===== src/rtl/pc_fetch_queue.sv =====
// pc_fetch_queue: program counter and fetch stage with a DEPTH-entry prefetch
// queue in front of decode. Redirects flush the queue and restart fetch.
`default_nettype none

module pc_fetch_queue #(
  parameter int unsigned    AW       = 8,
  parameter int unsigned    IW       = 20,
  parameter int unsigned    DEPTH    = 4,
  parameter logic [AW-1:0]  RESET_PC = '0
) (
  input  logic                         clk,
  input  logic                         reset,
  input  logic                         redirect_valid,
  input  logic [AW-1:0]                redirect_pc,
  output logic                         mem_en,
  output logic [AW-1:0]                mem_addr,
  input  logic [IW-1:0]                mem_rdata,
  output logic                         ins_valid,
  output logic [IW-1:0]                ins,
  output logic [AW-1:0]                ins_pc,
  input  logic                         ins_ready,
  output logic [$clog2(DEPTH+1)-1:0]   q_count
);

  localparam int unsigned CW = $clog2(DEPTH + 1);
  localparam int unsigned PW = $clog2(DEPTH);

  logic [AW-1:0] pc_q, pc_d;
  logic [AW-1:0] req_pc_q, req_pc_d;
  logic          inflight_q, inflight_d;
  logic          kill_q, kill_d;
  logic [PW-1:0] rd_ptr_q, rd_ptr_d;
  logic [PW-1:0] wr_ptr_q, wr_ptr_d;
  logic [CW-1:0] count_q, count_d;
  logic [IW-1:0] instr_q [DEPTH];
  logic [AW-1:0] ipc_q   [DEPTH];

  logic          issue;
  logic          push;
  logic          pop;
  logic [CW:0]   occupancy;

  // Outstanding request is reserved a slot, so the queue can never overflow.
  assign occupancy = {1'b0, count_q} + (CW+1)'(inflight_q);
  assign issue     = !reset && !redirect_valid && (occupancy < (CW+1)'(DEPTH));
  assign push      = inflight_q && !kill_q && !redirect_valid;
  assign ins_valid = (count_q != '0);
  assign pop       = ins_valid && ins_ready && !redirect_valid;

  assign mem_en    = issue;
  assign mem_addr  = pc_q;
  assign q_count   = count_q;
  assign ins       = ins_valid ? instr_q[rd_ptr_q] : '0;
  assign ins_pc    = ins_valid ? ipc_q[rd_ptr_q]   : '0;

  always_comb begin
    pc_d       = pc_q;
    req_pc_d   = req_pc_q;
    inflight_d = issue;
    kill_d     = 1'b0;
    rd_ptr_d   = rd_ptr_q;
    wr_ptr_d   = wr_ptr_q;
    count_d    = count_q;
    if (redirect_valid) begin
      pc_d     = redirect_pc;
      kill_d   = inflight_q;
      count_d  = '0;
      rd_ptr_d = wr_ptr_q;
    end else begin
      if (issue) begin
        req_pc_d = pc_q;
        pc_d     = pc_q + AW'(1);
      end
      if (push) begin
        wr_ptr_d = wr_ptr_q + PW'(1);
      end
      if (pop) begin
        rd_ptr_d = rd_ptr_q + PW'(1);
      end
      if (push && !pop) begin
        count_d = count_q + CW'(1);
      end else if (!push && pop) begin
        count_d = count_q - CW'(1);
      end
    end
  end

  always_ff @(posedge clk or posedge reset) begin
    if (reset) begin
      pc_q       <= RESET_PC;
      req_pc_q   <= '0;
      inflight_q <= 1'b0;
      kill_q     <= 1'b0;
      rd_ptr_q   <= '0;
      wr_ptr_q   <= '0;
      count_q    <= '0;
    end else begin
      pc_q       <= pc_d;
      req_pc_q   <= req_pc_d;
      inflight_q <= inflight_d;
      kill_q     <= kill_d;
      rd_ptr_q   <= rd_ptr_d;
      wr_ptr_q   <= wr_ptr_d;
      count_q    <= count_d;
    end
  end

  always_ff @(posedge clk or posedge reset) begin
    if (reset) begin
      for (int i = 0; i < int'(DEPTH); i++) begin
        instr_q[i] <= '0;
        ipc_q[i]   <= '0;
      end
    end else if (push) begin
      instr_q[wr_ptr_q] <= mem_rdata;
      ipc_q[wr_ptr_q]   <= req_pc_q;
    end
  end

endmodule

`default_nettype wire


===== config.mk =====
export PLATFORM = asap7
export DESIGN_NAME = pc_fetch_queue
export DESIGN_NICKNAME = d
export VERILOG_FILES = /design/src/rtl/pc_fetch_queue.sv
export SDC_FILE = /design/constraint.sdc
export NUM_CORES = 1
export LEC_CHECK = 0
export BUFFER_PORTS_ARGS = -buffer_cell BUFx3_ASAP7_75t_R
export CAP_MARGIN = 10
export CORE_MARGIN = 1.2
export CORE_UTILIZATION = 50
export CORNER = TC
export DETAILED_ROUTE_END_ITERATION = 8
export HOLD_SLACK_MARGIN = 10.0
export PLACE_DENSITY = 0.71
export RECOVER_POWER = 50
export SKIP_CTS_REPAIR_TIMING = 1
export SYNTH_ARGS = -nofsm -noshare
export SYNTH_HDL_FRONTEND = slang
export SYNTH_SLANG_ARGS = --single-unit

===== constraint.sdc =====
# times in ps, capacitances in fF
create_clock -name clk -period 645 [get_ports clk]
set_clock_uncertainty 10 [all_clocks]
set_input_delay 32.25 -clock clk [delete_from_list [all_inputs] [get_ports clk]]
set_output_delay 32.25 -clock clk [all_outputs]
set_load 2 [all_outputs]

Yosys cells after proc, flatten, opt, wreduce, memory -nomap -nowiden
Cells that the tools add are included. W data, S select, Z words.

Logic and storage cells: 70. Bits in registers: 137. Output and inout bits: 41. Bits of input ports: 32.

Mux-type cells: 22. Order comparisons: 4. Bitwise gates (word level): 3. Add/subtract/negate cells: 6. Reductions and logical operators: 20.

Operators by type and width (count): $bwmux W80 (1); $mux W20 (4); $mux W8 (6); $bmux W20 S2 (1); $demux W20 S2 (1); $bwmux W32 (1); $bmux W8 S2 (1); $demux W8 S2 (1); $logic_and A1 B1 Y1 (9); $mux W3 (3); $add A8 B1 Y8 const B (1); $ge A3 B3 Y1 const B (2); $not A2 Y3 (2); $reduce_bool A3 Y1 (2); $logic_not A1 Y1 (5); $add A2 B1 Y2 const B (2); $add A3 B1 Y4 (1); $lt A4 B3 Y1 const B (1); $mux W2 (2); $reduce_and A2 Y1 (2); $reduce_bool A2 Y1 (2); $add A3 B1 Y3 const B (1); $lt A3 B1 Y1 const B (1); $sub A3 B1 Y3 const B (1); other kinds (2) (2).

Longest topological paths before layout
Gate-level depths: netlist of run 1.

Depth in word-level cells: 8. Mapped depth: 9. Gate-level depth less buffers: 8.

Worst setup path before layout of run 1
Ideal clock, no wire load.

Path type: register to register. Start point: register count_q[2] (netlist: q_count[2]). End point: register count_q[2] (netlist: q_count[2]). Arrival: 286.0 ps. Path slack: 327.5 ps. Data required time: 613.5 ps. Setup time: 21.5 ps. Stages on the path, launching flop included: 9. Path buffers: 0. Period minus slack after synthesis: 317.5 ps. Cell sequence: DFFASRHQNx1 -> NAND3x1 -> NAND2x1 -> NAND2x1 -> FAx1 -> AND3x1 -> AO22x1 -> AO221x1 -> AO32x1.

Word-level cells in the longest chain between the ends: 7. Elaborated cells between the ends (all ways): 12. Classes of those cells: add/sub: 2; mux: 3; reduce/logical: 7.

RTL lines: start: declaration (RTL line 34) `logic [CW-1:0] count_q, count_d;`; start signal: assignment (RTL line 104) `count_q <= count_d;`; parallel branches: the longest is 7 deep, another holds $sub A3 B1 Y3.

Several ways; the timed one is not identified. The select of a mux whose other input is x is not followed. A chain may end at the register's enable or synchronous reset.

==> out/metrics.csv, run 1 <==
stage,metric,value,unit
logic_synthesis,Seq cells post-synth,137,
worst_setup_path,RR Startpoint,q_count[1]$_DFFE_PP0P_,
route,post-route antenna net violation count,0,
route,drt wl/cell,1.861,um
sta,"Slew Viols, Final",89,
finish,Area Growth Syn to Fin,23.61,%
flow_run,Max-Cap Viols,1,
worst_setup_path,worst path cell trace,BUFx2 -> BUFx2 -> BUFx2 -> INVx1 -> BUFx2,
worst_setup_path,slowest CP cell,INVx1,
sta,RSZ-0062 raised after global routing,false,
sta,Fin. Hold Viols,0,
sta,setup TNS,0,ps
power_and_ir_drop,Worst VDD drop,0.003219,V
outcome,status,finished with violations,
worst_setup_path,Startpoint Class,input pin,
logic_synthesis,Synth Cell Area,105.3,um2
clock_tree,Clock Sinks,137,
global_routing,largest net degree at the start of global routing,89,
outcome,failing checks,"capacitance limit, slew limit",
global_routing,gr ovfl total,0,
sta,final setup vio count,0,
finish,design area,130.1,um2
sta,Worst Tran Pin Value,752.5,ps
route,DR WL M3,1114,um
placement,Placed Instances,993,
worst_setup_path,crit path kind,in2async,
global_routing,first-pass GRT wire length,3245,um
clock_tree,CTS tree,done,
worst_setup_path,RR Endpoint,q_count[2]$_DFFE_PP0P_,
sta,fmax,2008,MHz
route,Post-route DRC,0,
logic_synthesis,cells after synthesis,716,
sta,Final WS setup,147.1,ps
route,WL M2,760,um
logic_synthesis,share of the synthesized area in the top cell type,49.33,%
global_routing,vias in the first global route,6517,
route,routed via count,7576,
worst_setup_path,Worst EP arrival,591,ps
clock_tree,Worst-Skew Late Latency,85,ps
logic_synthesis,most frequent cell after synthesis,DFFASRHQNx1,
logic_synthesis,Synth Flop Type,DFFASRHQNx1,
floorplanning,IO Count,73,
route,top layer used by detailed routing,M5,
finish,Nets,1054,
clock_tree,H-tree levels,4,
min_path,Hold Path Class,in2reg,
worst_setup_path,slowest cell delay on critical path,302,ps
sta,fin crit share,77.20,%
route,Vias per Instance,6.646,
worst_setup_path,R2R depth,10,
placement,I/O Buffers,72,
logic_synthesis,"Distinct cells, synth",34,
clock_tree,CTS Root Cell,BUFx4,
power_and_ir_drop,P_leak,96.06,nW
floorplanning,Rows,53,
finish,fraction of layout cells with a size suffix above 1,47.39,%
route,M4 WL,191,um
power_and_ir_drop,switch share,33.64,%
power_and_ir_drop,Seq pwr share,36.2,%
finish,Final Util,63.08,%
finish,antenna cells,0,
sta,relative slew slack,-135.1,%
worst_setup_path,Setup crit start,reset,
power_and_ir_drop,PwrDens,10980,nW/um2
logic_synthesis,Async SR Flop Fraction,100.0,%
finish,fin cells,1140,
logic_synthesis,post-synthesis sequential area ratio,49.33,%
power_and_ir_drop,Net Sw Power,480.6,uW
placement,area post-placement,116.8,um2
floorplanning,initial core utilization,51.03,%
route,Iteration-0 DRC Markers,187,
min_path,Hold Path Stages,5,
sta,crit path time final,497.9,ps
global_routing,GRT Util Overall,8.878,%
logic_synthesis,largest area contributor in the netlist,DFFASRHQNx1,
placement,GPL Wtd Cong,0.5533,
logic_synthesis,Synth Warn #,1,
sta,worst hold margin,15.55,ps
floorplanning,Die Height,16.91,um
worst_setup_path,Crit. End Element,async pin,
logic_synthesis,"top cells by count, synth","DFFASRHQNx1, OA21x2, NAND2x1",
worst_setup_path,end point of the critical path,instr_q[3]$_DFFE_PP0P_,
worst_setup_path,maximum fanout along the worst path,88,
power_and_ir_drop,power after layout,1.429,mW
clock_tree,clock buffer depth,2,
route,final WL,2122,um
worst_setup_path,Most Frequent Cell on Critical Path,BUFx2,
power_and_ir_drop,clock share of power,17.9,%
placement,post-place setup slack,253.4,ps
clock_tree,clock buffer count from CTS,17,
finish,Fill cells,1122,
floorplanning,Core Footprint,206.3,um2
floorplanning,Die X,16.91,um
clock_tree,clk slew on worst S/H paths,15,ps
route,TritonRoute pass-1 iters,4,
logic_synthesis,Synth area leaders,"DFFASRHQNx1, OA21x2, NAND2x1",
power_and_ir_drop,Internal Power,947.9,uW
placement,hpwl dp,1259,um
worst_setup_path,Worst Path Required,738,ps
floorplanning,die area,285.9,um2
worst_setup_path,R2R setup slack,245,ps
power_and_ir_drop,Logic pwr share,45.9,%
logic_synthesis,syn_area_per_cell,0.1470,um2
-- power by group through the flow --
| stage | registers [mW] | clock network (mW) | logic [mW] |
|---|---|---|---|
| 3_3_place_gp | 0.521 | 0 | 0.625 |
| 6_report | 0.517 | 0.255 | 0.656 |
| 5_1_grt | 0.525 | 0.265 | 0.690 |
| 2_1_floorplan | 0.506 | 0 | 0.518 |
| 3_5_place_dp | 0.522 | 0 | 0.627 |
| 4_1_cts | 0.517 | 0.257 | 0.630 |
-- per-layer routing --
| layer | track usage (%) | vias up |
|---|---|---|
| M7 | 0 | - |
| M6 | 0 | 0 |
| M5 | 2.242 | 0 |
| M4 | 2.696 | 61 |
| M3 | 18.67 | 402 |
| M2 | 19.68 | 4275 |
| M1 | - | 2838 |
-- worst max-delay path, delay by kind of cell --
kind / cells / cell delay (ps)
buffers and inverters: 5 / 528
-- registers in the layout (all words and copies together) (netlist names) --
signal / cells
mem_addr: 8
q_count: 3
wr_ptr_q: 2
kill_q: 1
rd_ptr_q: 2
ipc_q: 32
instr_q: 80
req_pc_q: 8
inflight_q: 1
-- layout by cell type, fill, tap and decap left out, drive strengths merged, types with 19 or more instances in the layout --
cell type | synthesis | final
NAND2 | 120 | 120
BUF | 47 | 221
OA21 | 132 | 132
AOI21 | 19 | 19
AND2 | 23 | 23
OA211 | 57 | 57
OR2 | 42 | 42
INV | 79 | 87
TIEHI | 1 | 137
DFFASRHQN | 137 | 137
-- how the worst min path moves through the flow --
stage                     slack [ps]                      end                   from
after CTS                        -39  instr_q[66]$_DFFE_PP0P_           mem_rdata[6]
after detailed placement          50    ipc_q[11]$_DFFE_PP0P_  ipc_q[11]$_DFFE_PP0P_
after floorplan                   33  instr_q[20]$_DFFE_PP0P_           mem_rdata[0]
final                             16  instr_q[34]$_DFFE_PP0P_          mem_rdata[14]
after global routing              11  instr_q[73]$_DFFE_PP0P_          mem_rdata[13]
after global placement            50    ipc_q[10]$_DFFE_PP0P_  ipc_q[10]$_DFFE_PP0P_
-- cells by family (layout without fill, tap and decap cells) --
| group | after synthesis | in the layout | synth area share (%) |
|---|---|---|---|
| xor gates and xnor gates | 4 | 4 | 0.6232 |
| adders and majority gates | 1 | 1 | 0.1939 |
| buffers and inverters | 126 | 308 | 7.963 |
| DFF | 137 | 137 | 49.33 |
| AOI/OAI and AO/OA | 235 | 235 | 23.90 |
| and+or+nand+nor | 212 | 212 | 17.95 |
| other | 1 | 137 | 0.04155 |
-- cell type report --
type                    count  area (um2)  share of cell area [%]
flip-flops and latches    137       51.93                   39.91
multi-input cells         452       44.78                   34.41
repair buffers            197       15.50                   11.91
tie cells                 137       5.992                   4.605
clock buffers              24       4.622                   3.551
inverters                  79       3.528                   2.711
well taps                 106       3.091                   2.375
clock inverters             8      0.6998                  0.5378
No activity file was read; power rests on OpenSTA's default activity.
==> run 2, diff against run 1 <==
Clock period 645 ps to 520 ps, I/O delays scaled along.
==> out/metrics.csv, run 2 (same netlist as run 1, synthesis figures left out) <==
stage,metric,value,unit
outcome,status,finished with violations,
outcome,failing checks,"capacitance limit, slew limit",
finish,top flop regs,"instr_q (80), ipc_q (32)",
sta,Worst Tran Pin Value,669.0,ps
clock_tree,clock buffer depth,2,
sta,setup TNS,0,ps
finish,Nets,1076,
finish,antenna cells,0,
floorplanning,Rows,53,
placement,hpwl dp,1300,um
power_and_ir_drop,P_leak,98.21,nW
sta,"Slew Viols, Final",76,
finish,fraction of layout cells with a size suffix above 1,48.48,%
worst_setup_path,slowest CP cell,DFFASRHQNx1,
finish,"commonest cells after routing, fill and taps aside","BUFx2, DFFASRHQNx1, TIEHIx1",
power_and_ir_drop,PwrDens,13490,nW/um2
clock_tree,clock buffer count from CTS,17,
clock_tree,CTS Root Cell,BUFx4,
route,drt wl/cell,1.863,um
floorplanning,die area,285.9,um2
placement,I/O Buffers,72,
placement,area post-placement,117.0,um2
global_routing,first-pass GRT wire length,3249,um
min_path,Hold Path Class,in2reg,
floorplanning,initial core utilization,51.03,%
route,Vias per Instance,6.597,
route,Post-route DRC,0,
clock_tree,Clock Sinks,137,
finish,design area,131.9,um2
worst_setup_path,Crit. End Element,output pin,
finish,max reg flops,80,
finish,Fill cells,1093,
worst_setup_path,crit path kind,reg2out,
clock_tree,Worst-Skew Late Latency,85,ps
clock_tree,H-tree levels,4,
route,post-route antenna net violation count,0,
sta,crit path time final,450.7,ps
finish,"commonest non-fill, non-tap cell in the layout",BUFx2,
worst_setup_path,"delay-heaviest family, CP",flip-flops,
flow_run,Max-Cap Viols,1,
sta,fmax,2219,MHz
worst_setup_path,Buf/Inv on CP,2,
route,final WL,2161,um
power_and_ir_drop,Worst VDD drop,0.003705,V
worst_setup_path,Startpoint Class,register,
floorplanning,Core Footprint,206.3,um2
floorplanning,IO Count,73,
worst_setup_path,slowest cell delay on critical path,132,ps
global_routing,vias in the first global route,6392,
worst_setup_path,Worst EP arrival,415,ps
worst_setup_path,worst path cell trace,BUFx10 -> NAND2x1 -> OA211x2 -> OA21x2 -> BUFx3,
sta,fin crit share,86.68,%
route,routed via count,7652,
floorplanning,Die Height,16.91,um
clock_tree,CTS tree,done,
sta,final setup vio count,0,
sta,relative slew slack,-109.1,%
clock_tree,clk slew on worst S/H paths,15,ps
route,TritonRoute pass-1 iters,4,
sta,RSZ-0062 raised after global routing,false,
finish,largest reg by FF count,instr_q,
finish,Area Growth Syn to Fin,25.33,%
sta,Fin. Hold Viols,0,
worst_setup_path,Worst Path Required,484,ps
global_routing,largest net degree at the start of global routing,84,
route,Iteration-0 DRC Markers,175,
placement,GPL Wtd Cong,0.5438,
global_routing,gr ovfl total,0,
worst_setup_path,maximum fanout along the worst path,56,
floorplanning,Die X,16.91,um
global_routing,GRT Util Overall,8.923,%
[run 2: final timing paths]
kind,start,endpoint,slack (ps),depth (start not counted)
setup / recovery,rd_ptr_q[0]$_DFFE_PP0P_,ins_pc[1],69,5
hold / removal,mem_rdata[10],instr_q[30]$_DFFE_PP0P_,13,5
setup reg to reg,q_count[0]$_DFFE_PP0P_,mem_addr[1]$_DFFE_PP0P_,147,7
hold reg to reg,ipc_q[12]$_DFFE_PP0P_,ipc_q[12]$_DFFE_PP0P_,50,1
max in group asynchronous,reset,ipc_q[14]$_DFFE_PP0P_,118,6
min in group asynchronous,reset,q_count[2]$_DFFE_PP0P_,158,5
[run 2: stage by stage]
step | instances | worst slack [ps] | power [mW] | hold slack [ps] | utilization, %
after CTS | 1023 | 88.86 | 1.747 | -45.45 | 59.28
after detailed placement | 993 | 178.5 | 1.431 | 45.63 | 56.72
final | 1160 | 69.27 | 1.780 | 13.09 | 63.95
after floorplan | 852 | 114.0 | 1.271 | 26.67 | -
after global routing | 1160 | 58.25 | 1.843 | 12.43 | 63.95
after global placement | 993 | 173.5 | 1.428 | 45.42 | 56.72
[run 2: worst min-delay path: cells and delay by family]
| family | cells | cell delay, ps |
|---|---|---|
| buf+inv | 4 | 70 |
| compound gates | 1 | 24 |
[run 2: cell type report]
type | instances | area, um2 | area share [%]
inverter | 79 | 3.528 | 2.674
sequential | 137 | 51.93 | 39.36
timing repair buffer | 219 | 17.35 | 13.15
tap | 106 | 3.091 | 2.343
tie | 137 | 5.992 | 4.541
multi-input combinational | 452 | 44.79 | 33.94
clock buffer | 26 | 4.928 | 3.735
clock inverter | 4 | 0.3353 | 0.2541
[run 2: where the power goes]
part / switching (mW) / total (mW) / internal (mW)
clock: 0.121 / 0.316 / 0.195
combinational: 0.361 / 0.822 / 0.462
sequential: 0.110 / 0.641 / 0.531
[run 2: metal layers]
metal	global-route usage, %	routed length (um)	vias to the layer above
M7	0	0	-
M6	0	0	0
M5	2.313	61	0
M4	2.668	198	72
M3	17.94	1107	456
M2	20.76	795	4244
M1	-	-	2880
==> run 3, diff against run 2 <==
Settings changed: BUFFER_PORTS_ARGS -buffer_cell BUFx3_ASAP7_75t_R to -buffer_cell BUFx2_ASAP7_75t_R.
==> out/metrics.csv, run 3 (same netlist as run 1, synthesis figures left out) <==
stage,metric,value,unit
finish,fraction of layout cells with a size suffix above 1,48.53,%
worst_setup_path,slowest cell delay on critical path,88,ps
outcome,status,"complete, no violations",
finish,antenna cells,0,
route,post-route antenna net violation count,0,
route,routed via count,7584,
global_routing,GRT Util Overall,8.861,%
clock_tree,Clock Sinks,137,
sta,relative slew slack,22.81,%
worst_setup_path,Worst EP arrival,379,ps
clock_tree,CTS Root Cell,BUFx4,
worst_setup_path,crit path kind,reg2out,
power_and_ir_drop,Worst VDD drop,0.004671,V
worst_setup_path,Startpoint Class,register,
floorplanning,initial core utilization,51.03,%
worst_setup_path,R2R setup slack,145,ps
worst_setup_path,RR Startpoint,q_count[0]$_DFFE_PP0P_,
power_and_ir_drop,power after layout,1.755,mW
route,final WL,2141,um
worst_setup_path,worst path cell trace,BUFx3 -> NAND2x1 -> OA211x2 -> OA21x2 -> BUFx2,
finish,largest reg by FF count,instr_q,
floorplanning,die area,285.9,um2
worst_setup_path,Worst Path Required,484,ps
finish,Fill cells,1120,
finish,Multi-input gate area,44.79,um2
finish,Area Growth Syn to Fin,24.12,%
worst_setup_path,"delay-heaviest family, CP",buffers and inverters,
clock_tree,clock buffer depth,2,
sta,Worst Tran Pin Value,247.0,ps
power_and_ir_drop,P_leak,94.94,nW
route,Iteration-0 DRC Markers,228,
floorplanning,Core Footprint,206.3,um2
sta,fin crit share,79.71,%
sta,worst hold margin,13.58,ps
sta,crit path time final,414.5,ps
global_routing,gr ovfl total,0,
floorplanning,Die Height,16.91,um
worst_setup_path,Crit. End Element,output pin,
finish,"commonest non-fill, non-tap cell in the layout",BUFx2,
finish,Nets,1073,
finish,max reg flops,80,
sta,RSZ-0062 raised after global routing,false,
sta,final setup vio count,0,
clock_tree,CTS tree,done,
clock_tree,Worst-Skew Late Latency,83,ps
placement,Placed Instances,993,
finish,"commonest cells after routing, fill and taps aside","BUFx2, DFFASRHQNx1, TIEHIx1",
finish,top flop regs,"instr_q (80), ipc_q (32)",
min_path,Hold Path Class,in2async,
finish,fin cells,1159,
finish,area occupied by registers,51.93,um2
route,Vias per Instance,6.544,
power_and_ir_drop,PwrDens,13430,nW/um2
flow_run,Max-Cap Viols,0,
sta,Fin. Hold Viols,0,
worst_setup_path,R2R depth,7,
sta,setup TNS,0,ps
route,TritonRoute pass-1 iters,4,
clock_tree,H-tree levels,4,
sta,fmax,2412,MHz
placement,GPL Wtd Cong,0.5529,
global_routing,largest net degree at the start of global routing,95,
route,drt wl/cell,1.847,um
global_routing,first-pass GRT wire length,3256,um
placement,hpwl dp,1284,um
placement,I/O Buffers,72,
worst_setup_path,slowest CP cell,BUFx3,
clock_tree,clock buffer count from CTS,17,
global_routing,vias in the first global route,6352,
clock_tree,clk slew on worst S/H paths,15,ps
floorplanning,Rows,53,
worst_setup_path,Buf/Inv on CP,2,
floorplanning,Die X,16.91,um
route,Post-route DRC,0,
worst_setup_path,maximum fanout along the worst path,74,
sta,"Slew Viols, Final",0,
worst_setup_path,RR Endpoint,mem_addr[1]$_DFFE_PP0P_,
floorplanning,IO Count,73,
run 3: power breakdown:
| part | switching, mW | internal, mW | leakage (nW) |
|---|---|---|---|
| clock network | 0.127 | 0.192 | 7.72 |
| logic | 0.366 | 0.437 | 61.8 |
| registers | 0.102 | 0.531 | 25.4 |
| total | 0.595 | 1.16 | 94.9 |
run 3: layout make-up:
type	count	area share [%]
tap	106	2.365
inverter	79	2.733
clock buffer	24	3.604
timing repair buffer	216	12.19
sequential	137	39.74
clock inverter	8	0.5021
multi-input combinational	452	34.27
tie	137	4.586
run 3: through the flow:
| stage | instance area (um2) | setup WS [ps] | utilization (%) |
|---|---|---|---|
| 6_report | 130.7 | 105.5 | 63.34 |
| 5_1_grt | 130.7 | 89.10 | 63.34 |
| 4_1_cts | 121.1 | 115.4 | 58.70 |
| 3_5_place_dp | 115.8 | 180.7 | 56.10 |
| 3_3_place_gp | 115.8 | 185.6 | 56.10 |
| 2_1_floorplan | 111.2 | 114.0 | - |
run 3: worst reg2reg max path: cells and delay by family, from the launching register on:
kind	cells	stage delay [ps]
buf+inv	2	62
flops	1	78
compound gates	2	55
simple gates	3	163
run 3: how the worst max path moves through the flow:
stage,from,endpoint,slack (ps),cells past startpoint
2_1_floorplan,reset,inflight_q$_DFF_PP0_,114,1
3_3_place_gp,redirect_valid,instr_q[3]$_DFFE_PP0P_,186,6
3_5_place_dp,redirect_valid,instr_q[3]$_DFFE_PP0P_,181,6
4_1_cts,rd_ptr_q[0]$_DFFE_PP0P_,ins[19],115,5
5_1_grt,rd_ptr_q[0]$_DFFE_PP0P_,ins[2],89,5
6_report,rd_ptr_q[0]$_DFFE_PP0P_,ins[10],105,5
run 3: routing by layer:
metal / track usage, % / share of wire (%) / wire [um]
M3: 17.57 / 51 / 1087
M6: 0 / 0 / 0
M5: 2.756 / 3.0 / 65
M7: 0 / 0 / 0
M4: 2.242 / 8.7 / 187
M2: 20.86 / 37 / 801
